File: src/rtl/mci_mcu_rst_req_ctrl.sv
// MCU reset request controller: turns a CSR request pulse into a held request and tracks sequencer ack/release.
// Optional acknowledge timeout is enabled by defining MCI_RST_REQ_TIMEOUT_EN.
module mci_mcu_rst_req_ctrl #(
  parameter int unsigned ACK_TIMEOUT_WIDTH = 8
) (
  input  logic clk,
  input  logic mci_rst_b,
  input  logic rst_req_set,
  input  logic mcu_rst_b,
  input  logic fw_boot_upd_reset,
  input  logic fw_hitless_upd_reset,
  input  logic reason_boot_clr,
  input  logic reason_hitless_clr,
  output logic mcu_rst_req,
  output logic busy,
  output logic reason_boot_upd,
  output logic reason_hitless_upd,
  output logic done_pulse,
  output logic req_drop_err,
  output logic timeout_err
);

  typedef enum logic [1:0] {IDLE, REQ, IN_RST, DONE} state_e;

  state_e state_q, state_d;
  logic   mcu_rst_b_q;
  logic   ack, rel, tmo_hit;
  logic   req_d, latch_reason;

  if (ACK_TIMEOUT_WIDTH == 0) begin : g_width_check
    $error("ACK_TIMEOUT_WIDTH must be greater than zero");
  end

  // Edges rather than levels: the MCU may sit in reset before first boot.
  assign ack = mcu_rst_b_q & ~mcu_rst_b;
  assign rel = ~mcu_rst_b_q & mcu_rst_b;

`ifdef MCI_RST_REQ_TIMEOUT_EN
  localparam logic [ACK_TIMEOUT_WIDTH-1:0] CNT_ONE = ACK_TIMEOUT_WIDTH'(1);

  logic [ACK_TIMEOUT_WIDTH-1:0] ack_cnt_q;

  always_ff @(posedge clk or negedge mci_rst_b) begin
    if (!mci_rst_b) begin
      ack_cnt_q <= '0;
    end else if (state_q == IDLE && rst_req_set) begin
      ack_cnt_q <= '0;
    end else if (state_q == REQ && ack_cnt_q != '1) begin
      ack_cnt_q <= ack_cnt_q + CNT_ONE;
    end
  end

  assign tmo_hit = (state_q == REQ) && !ack && (ack_cnt_q == '1);

  always_ff @(posedge clk or negedge mci_rst_b) begin
    if (!mci_rst_b) timeout_err <= 1'b0;
    else            timeout_err <= tmo_hit;
  end
`else
  assign tmo_hit     = 1'b0;
  assign timeout_err = 1'b0;
`endif

  always_comb begin
    state_d      = state_q;
    req_d        = mcu_rst_req;
    latch_reason = 1'b0;
    case (state_q)
      IDLE: begin
        if (rst_req_set) begin
          state_d = REQ;
          req_d   = 1'b1;
        end
      end
      REQ: begin
        if (ack) begin
          state_d      = IN_RST;
          req_d        = 1'b0;
          latch_reason = 1'b1;
        end else if (tmo_hit) begin
          state_d = IDLE;
          req_d   = 1'b0;
        end
      end
      IN_RST: begin
        if (rel) state_d = DONE;
      end
      DONE: begin
        state_d = IDLE;
      end
      default: begin
        state_d = IDLE;
        req_d   = 1'b0;
      end
    endcase
  end

  always_ff @(posedge clk or negedge mci_rst_b) begin
    if (!mci_rst_b) begin
      state_q            <= IDLE;
      mcu_rst_b_q        <= 1'b0;
      mcu_rst_req        <= 1'b0;
      done_pulse         <= 1'b0;
      req_drop_err       <= 1'b0;
      reason_boot_upd    <= 1'b0;
      reason_hitless_upd <= 1'b0;
    end else begin
      state_q      <= state_d;
      mcu_rst_b_q  <= mcu_rst_b;
      mcu_rst_req  <= req_d;
      done_pulse   <= (state_d == DONE);
      req_drop_err <= rst_req_set && (state_q != IDLE);
      // A reason being latched beats a W1C clear in the same cycle.
      if (latch_reason && fw_boot_upd_reset) reason_boot_upd <= 1'b1;
      else if (reason_boot_clr)              reason_boot_upd <= 1'b0;
      if (latch_reason && fw_hitless_upd_reset) reason_hitless_upd <= 1'b1;
      else if (reason_hitless_clr)              reason_hitless_upd <= 1'b0;
    end
  end

  assign busy = (state_q != IDLE);

endmodule
File: config.mk
export PLATFORM = asap7
export DESIGN_NAME = mci_mcu_rst_req_ctrl
export DESIGN_NICKNAME = d
export VERILOG_FILES = /design/src/rtl/mci_mcu_rst_req_ctrl.sv
export SDC_FILE = /design/constraint.sdc
export NUM_CORES = 1
export LEC_CHECK = 0
export ABC_CLOCK_PERIOD_IN_PS = 274
export BUFFER_PORTS_ARGS = -buffer_cell BUFx3_ASAP7_75t_R
export CAP_MARGIN = 10
export CORE_UTILIZATION = 30
export CORNER = TC
export DETAILED_ROUTE_END_ITERATION = 6
export PLACE_DENSITY = 0.55
export SLEW_MARGIN = 20
export SYNTH_ARGS = -nofsm -noshare
export SYNTH_HDL_FRONTEND = slang
export SYNTH_SLANG_ARGS = --single-unit
export TNS_END_PERCENT = 10
File: constraint.sdc
# times in ps, capacitances in fF
create_clock -name clk -period 274 [get_ports clk]
set_clock_uncertainty 15 [all_clocks]
set_input_delay 27.4 -clock clk [delete_from_list [all_inputs] [get_ports clk]]
set_output_delay 27.4 -clock clk [all_outputs]
set_load 2 [all_outputs]
File: asap7_excerpts/config.mk
# From asap7/config.mk (excerpt)
# The design's config.mk overrides what is set with ?=.
export DONT_USE_CELLS          = *x1p*_ASAP7* *xp*_ASAP7*
export DONT_USE_CELLS          += SDF* ICG*
export PLACE_DENSITY ?= 0.60
export MIN_ROUTING_LAYER       ?= M2
export MIN_CLK_ROUTING_LAYER   ?= M4
export MAX_ROUTING_LAYER       ?= M7
File: asap7_excerpts/tech.lef
# From asap7/lef/asap7_tech_1x_201209.lef (excerpt)
LAYER M1
  TYPE ROUTING ;
  DIRECTION VERTICAL ;
  PITCH 0.036 ;
  WIDTH 0.018 ;
END M1
LAYER M2
  TYPE ROUTING ;
  DIRECTION HORIZONTAL ;
  WIDTH 0.018 ;
  PITCH 0.045 0.036 ;
END M2
LAYER M3
  TYPE ROUTING ;
  DIRECTION VERTICAL ;
  PITCH 0.036 ;
  WIDTH 0.018 ;
END M3
LAYER M4
  TYPE ROUTING ;
  DIRECTION HORIZONTAL ;
  PITCH 0.048 ;
  WIDTH 0.024 ;
END M4
LAYER M5
  TYPE ROUTING ;
  DIRECTION VERTICAL ;
  PITCH 0.048 ;
  WIDTH 0.024 ;
END M5
LAYER M6
  TYPE ROUTING ;
  DIRECTION HORIZONTAL ;
  PITCH 0.064 ;
  WIDTH 0.032 ;
END M6
LAYER M7
  TYPE ROUTING ;
  DIRECTION VERTICAL ;
  PITCH 0.064 ;
  WIDTH 0.032 ;
  TYPE ROUTING ;
  DIRECTION VERTICAL ;
END M7
# From asap7/lef/asap7sc7p5t_28_R_1x_220121a.lef (excerpt)
SITE asap7sc7p5t
  CLASS CORE ;
  SIZE 0.054 BY 0.270 ;
END asap7sc7p5t
File: asap7_excerpts/setRC.tcl
# From asap7/setRC.tcl (excerpt)
# kohm/um and fF/um, for estimates until the routed wires are extracted.
set_layer_rc -layer M2 -resistance 4.62311E-02 -capacitance 1.84542E-01
set_layer_rc -layer M3 -resistance 3.63251E-02 -capacitance 1.53955E-01
set_layer_rc -layer M4 -resistance 2.03083E-02 -capacitance 1.89434E-01
set_layer_rc -layer M5 -resistance 1.93005E-02 -capacitance 1.71593E-01
set_layer_rc -layer M6 -resistance 1.18619E-02 -capacitance 1.76146E-01
set_layer_rc -layer M7 -resistance 1.25311E-02 -capacitance 1.47030E-01
set_wire_rc -signal -resistance 3.23151E-02 -capacitance 1.73323E-01
set_wire_rc -clock -resistance 5.13971E-02 -capacitance 1.44549E-01
File: asap7_excerpts/cells.lib
/* Parts of the Liberty data used for synthesis and timing (excerpt, values as in the source).
   Cells: for some kinds of gate, the type with the most total area after synthesis. Some cells of
   the worst setup path after layout are included. Delay tables are given for some arcs of that
   path, cut to the rows and columns near its slews and loads. Where several tables fit an arc's
   edges, the slowest sets its delay; tables that set no delay on this path are left out. All files
   have the units and conditions of the first. Everything else is left out. */
/* asap7/lib/NLDM/asap7sc7p5t_INVBUF_RVT_TT_nldm_220122.lib.gz */
library (asap7sc7p5t_INVBUF_RVT_TT_nldm_211120) {
  delay_model : table_lookup;
  capacitive_load_unit (1,ff);
  leakage_power_unit : "1pW";
  time_unit : "1ps";
  voltage_unit : "1V";
  nom_temperature : 25;
  nom_voltage : 0.7;
  operating_conditions (PVT_0P7V_25C) {
    process : 1;
    temperature : 25;
    voltage : 0.7;
  }
  lu_table_template (delay_template_7x7_x1) {
    variable_1 : input_net_transition;
    variable_2 : total_output_net_capacitance;
  }
  cell (BUFx2_ASAP7_75t_R) {
    area : 0.0729;
    pin (Y) {
      direction : output;
      function : "A";
      timing () {
        related_pin : "A";
        timing_sense : positive_unate;
        timing_type : combinational;
        cell_rise (delay_template_7x7_x1) {
          index_1 ("10, 20, 40");
          index_2 ("1.44, 2.88");
          values ( \
            "18.9382, 22.2233", \
            "22.2077, 25.515", \
            "27.6291, 31.04" \
          );
        }
      }
    }
    pin (A) {
      direction : input;
      capacitance : 0.534279;
    }
  }
  cell (INVx1_ASAP7_75t_R) {
    area : 0.04374;
    leakage_power () {
      value : 51.1588;
    }
    pin (Y) {
      direction : output;
      function : "!A";
    }
    pin (A) {
      direction : input;
      capacitance : 0.619928;
    }
  }
  cell (INVx2_ASAP7_75t_R) {
    area : 0.05832;
    pin (Y) {
      direction : output;
      function : "!A";
      timing () {
        related_pin : "A";
        timing_sense : negative_unate;
        timing_type : combinational;
        cell_fall (delay_template_7x7_x1) {
          index_1 ("40, 80, 160");
          index_2 ("1.44, 2.88");
          values ( \
            "12.5998, 17.2747", \
            "16.4394, 22.9061", \
            "21.1929, 30.1373" \
          );
        }
      }
    }
    pin (A) {
      direction : input;
      capacitance : 1.19281;
    }
  }
}
/* asap7/lib/NLDM/asap7sc7p5t_OA_RVT_TT_nldm_211120.lib.gz */
library (asap7sc7p5t_OA_RVT_TT_nldm_211120) {
  lu_table_template (delay_template_7x7_x1) {
    variable_1 : input_net_transition;
    variable_2 : total_output_net_capacitance;
  }
  cell (OAI22x1_ASAP7_75t_R) {
    area : 0.1458;
    leakage_power () {
      value : 175.944;
    }
    pin (Y) {
      direction : output;
      function : "(!A1 * !A2) + (!B1 * !B2)";
      timing () {
        related_pin : "B1";
        timing_sense : negative_unate;
        timing_type : combinational;
        when : "(A1 * A2 * !B2)";
        cell_rise (delay_template_7x7_x1) {
          index_1 ("20, 40");
          index_2 ("0.72, 1.44");
          values ( \
            "16.0716, 18.9829", \
            "20.0724, 23.5159" \
          );
        }
      }
    }
    pin (A1) {
      direction : input;
      capacitance : 1.07027;
    }
    pin (A2) {
      direction : input;
      capacitance : 1.2082;
    }
    pin (B1) {
      direction : input;
      capacitance : 0.978748;
    }
    pin (B2) {
      direction : input;
      capacitance : 1.12179;
    }
  }
}
/* asap7/lib/NLDM/asap7sc7p5t_SEQ_RVT_TT_nldm_220123.lib */
library (asap7sc7p5t_SEQ_RVT_TT_nldm_220123) {
  cell (DFFASRHQNx1_ASAP7_75t_R) {
    area : 0.37908;
    leakage_power () {
      value : 288.555;
    }
    pin (QN) {
      direction : output;
      function : "IQN";
    }
    pin (CLK) {
      direction : input;
      capacitance : 0.462899;
    }
    pin (D) {
      direction : input;
      capacitance : 0.561679;
    }
    pin (RESETN) {
      direction : input;
      capacitance : 0.73979;
    }
    pin (SETN) {
      direction : input;
      capacitance : 1.07945;
    }
    ff (IQN,IQNN) {
      clear : "!SETN";
      clocked_on : "CLK";
      next_state : "!D";
      preset : "!RESETN";
    }
  }
}
/* asap7/lib/NLDM/asap7sc7p5t_SIMPLE_RVT_TT_nldm_211120.lib.gz */
library (asap7sc7p5t_SIMPLE_RVT_TT_nldm_211120) {
  lu_table_template (delay_template_7x7_x1) {
    variable_1 : input_net_transition;
    variable_2 : total_output_net_capacitance;
  }
  cell (AND2x2_ASAP7_75t_R) {
    area : 0.08748;
    leakage_power () {
      value : 149.786;
    }
    pin (Y) {
      direction : output;
      function : "(A * B)";
    }
    pin (A) {
      direction : input;
      capacitance : 0.483326;
    }
    pin (B) {
      direction : input;
      capacitance : 0.526322;
    }
  }
  cell (OR4x2_ASAP7_75t_R) {
    area : 0.11664;
    pin (Y) {
      direction : output;
      function : "(A) + (B) + (C) + (D)";
      timing () {
        related_pin : "A";
        timing_sense : positive_unate;
        timing_type : combinational;
        cell_fall (delay_template_7x7_x1) {
          index_1 ("5, 10, 20, 40");
          index_2 ("2.88, 5.76");
          values ( \
            "45.3534, 52.7577", \
            "46.1792, 53.568", \
            "48.3726, 55.7825", \
            "53.9506, 61.3299" \
          );
        }
      }
    }
    pin (A) {
      direction : input;
      capacitance : 0.594252;
    }
    pin (B) {
      direction : input;
      capacitance : 0.551577;
    }
    pin (C) {
      direction : input;
      capacitance : 0.548324;
    }
    pin (D) {
      direction : input;
      capacitance : 0.565738;
    }
  }
}
* Use of the excerpt's cells after synthesis
** Cells by type
- DFFASRHQNx1 :: number 8, area 3.033 sq um
- INVx1 :: number 8, area 0.350 sq um
- OAI22x1 :: number 2, area 0.292 sq um
- AND2x2 :: number 3, area 0.262 sq um
- OR4x2 :: number 1, area 0.117 sq um
- BUFx2 :: number 1, area 0.073 sq um
- INVx2 :: number 1, area 0.058 sq um
- other types (8) :: number 8, area 0.773 sq um
- all cells :: number 32, area 4.957 sq um

* Worst setup path after layout, arc by arc
Loads are pin plus wire capacitance. Wire resistance can move a delay away from a plain table lookup.
** Launch
- Kind :: register -> register
- Launch clock arrival :: 36.4 ps
** Arc by arc
- DFFASRHQNx1 :: timing arc CLK to QN, transitions rise to rise, wire delay to the input 0.0 ps, input transition 14.0 ps, output load 5.30 fF, cell delay 79.7 ps
- INVx2 :: timing arc A to Y, transitions rise to fall, wire delay to the input 0.5 ps, input transition 61.4 ps, output load 1.29 fF, cell delay 14.0 ps
- OR4x2 :: timing arc A to Y, transitions fall to fall, wire delay to the input 0.1 ps, input transition 16.1 ps, output load 4.27 fF, cell delay 50.9 ps
- OAI22x1 :: timing arc B1 to Y, transitions fall to rise, wire delay to the input 0.5 ps, input transition 28.7 ps, output load 0.61 fF, cell delay 17.3 ps
- BUFx2 :: timing arc A to Y, transitions rise to rise, wire delay to the input 0.0 ps, input transition 21.8 ps, output load 0.67 fF, cell delay 20.9 ps
** End of the path
- Arrival time :: 220.4 ps
- Data required time :: 278.8 ps
- Path slack :: 58.4 ps

==> flow_summary.ini <==
[outcome]
outcome = finished clean

[critical_path]
crit_start = state_q[1]
start_kind = flop
critPathCaptureType = flop
r2r_cells = 4
worst-setup-path-type = reg -> reg
crit_required_ps = 279
rr_startpoint = state_q[1]
r2r-end = reason_hitless_upd
arrival_ps = 220
cp_max_fo = 6
rrSetupSlack_ps = 58

[cts]
root_buffer = BUFx2
cts-resized-gates = 0
htreeDepth = 1
clock_path_buffers = 2
cts_buffers = 3
cts_tree = built
clk_latency_ps = 37
clk_transition_reported_paths_ps = 14
cts_sinks = 8

[drt]
postRouteAntennaNets = 0
drt_first_pass_iters = 2
vias = 398
routed-wl-m3_um = 42
drt_wl_total_um = 91
drc = 0
wl_per_cell_um = 0.978
route.m4.wl_um = 9
routed_via_density = 4.28
wirelength_m2_um = 28
drt_iter0_drc = 11

[floorplan]
num_rows = 14
ioPinCount = 15
core_area_um2 = 15.1
dieWidth_um = 6.06
die_h_um = 6.06
start_util_pct = 32.8
fp.dieArea_um2 = 36.8

[cells_and_area]
final_cell_area_um2 = 8.16
drive_gt1_share_pct = 52.3
syn2layout_area_growth_pct = 64.7
final_core_util_pct = 54.1
antenna_cells = 0
multiInputGateArea_um2 = 1.36
final_nets = 75
nFillCells = 82
final-seq-area_um2 = 3.03

[sta]
max_slew_margin_pct = 80.8
setup_viol = 0
max_clock_freq_mhz = 4640
worst_slack_ps = 58.4
finalHoldViolations = 0
tns_ps = 0
slew_viol_final = 0
whs_ps = 2.79
period_needed_ps = 216
fin_crit_sh_pct = 78.7
tightest_slew_ps = 61.4
rsz0062_at_grt = false

[power]
power_density_mw_per_mm2 = 15500
p_leak_uw = 0.00539
ir_drop_uv = 3570

[global_route]
grt_use_total_pct = 3.59
overflow = 0
grt_pass1_vias = 394
grt_pass1_wl_um = 150
grt_start_max_net_pins = 9

[yosys]
ys_ff_latch = 8
ys_warn_count = 1
synth.distinct_cells = 15
syn_area_um2 = 4.96
syn_area_per_cell_um2 = 0.155
syn_inst = 32
ys_seq_area_share_pct = 61.2

[placement]
gp_congestion = 0.471
port_buffers = 13
dp.final_hpwl_um = 66.4
dpl-instance-area_um2 = 7.14
pre_cts_slack_ps = 72.9

[worst_hold_path]
hp-class = in -> async

[flow_run]
max_cap_viol_count = 0
[flip-flops by register name, summed over array words and instances, names as in the netlist]
| signal | count |
|---|---|
| mcu_rst_b_q | 1 |
| reason_hitless_upd | 1 |
| req_drop_err | 1 |
| done_pulse | 1 |
| state_q | 2 |
| reason_boot_upd | 1 |
| mcu_rst_req | 1 |
[report_power, final]
| group | internal [µW] | switching [µW] |
|---|---|---|
| Clock | 11.2 | 10.5 |
| Sequential | 43.0 | 10.5 |
| Combinational | 28.5 | 22.6 |
| Total | 82.7 | 43.7 |
[critical path, stage by stage (launching register included)]
cell         delay, ps
DFFASRHQNx1         80
INVx2               14
OR4x2               51
OAI22x1             17
BUFx2               21
[metal layers]
layer / up-vias / part of all wire, % / global-route usage (%)
M1: 157 / - / -
M2: 207 / 31 / 5.22
M3: 24 / 46 / 6.86
M4: 10 / 9.9 / 3.46
M5: 0 / 11 / 2.45
M6: 0 / 0 / 0
M7: - / 0 / 0
[cell usage after synthesis]
library cell,count,area [µm²]
OR4x2,1,0.117
OAI21x1,1,0.117
INVx1,8,0.350
AO32x1,1,0.117
AO21x1,1,0.0875
TIELOx1,1,0.0437
AND2x2,3,0.262
OAI22x1,2,0.292
TIEHIx1,1,0.0437
INVx2,1,0.0583
AO221x2,1,0.160
AND4x2,1,0.117
DFFASRHQNx1,8,3.03
NAND2x1,1,0.0875
BUFx2,1,0.0729
[per-stage QoR]
step / total power, µW / instances
6_report: 126 / 93
5_1_grt: 131 / 93
4_1_cts: 127 / 93
3_5_place_dp: 102 / 79
3_3_place_gp: 102 / 79
2_1_floorplan: 83.0 / 39
[layout make-up]
type,instances,area share [%]
Tie cell,9,4.82
Timing Repair Buffer,24,23.8
Sequential cell,8,37.1
Inverter,9,5.00
Tap cell,28,10.0
Clock buffer,3,2.68
Multi-Input combinational cell,12,16.6
[worst max-delay path by stage]
| stage | to | slack, ps |
|---|---|---|
| global placement | reason_boot_upd | 74 |
| floorplan | reason_boot_upd | 79 |
| finish | reason_hitless_upd | 58 |
| detailed placement | reason_boot_upd | 73 |
| CTS | reason_hitless_upd | 58 |
| global route | reason_hitless_upd | 54 |
[cells in the final DEF (no fill, tap or decap)]
master        n
AND2x2        3
AND4x2        1
AO21x1        1
AO221x2       1
AO32x1        1
BUFx2        14
BUFx3        13
DFFASRHQNx1   8
INVx1         8
INVx2         1
NAND2x1       1
OAI21x1       1
OAI22x1       2
OR4x2         1
TIEHIx1       8
TIELOx1       1
[cell families after synthesis]
group / synth area share, %
compound gates: 15.6
buf+inv: 9.71
flops: 61.2
other cells: 1.76
simple gates: 11.8
[timing repair]
action | 4_1_cts | 5_1_grt
setup buffers | 0 | 0
hold endpoints to repair | 13 | 0
hold buffers | 11 | 0
Power figures use the tool's default switching activity.
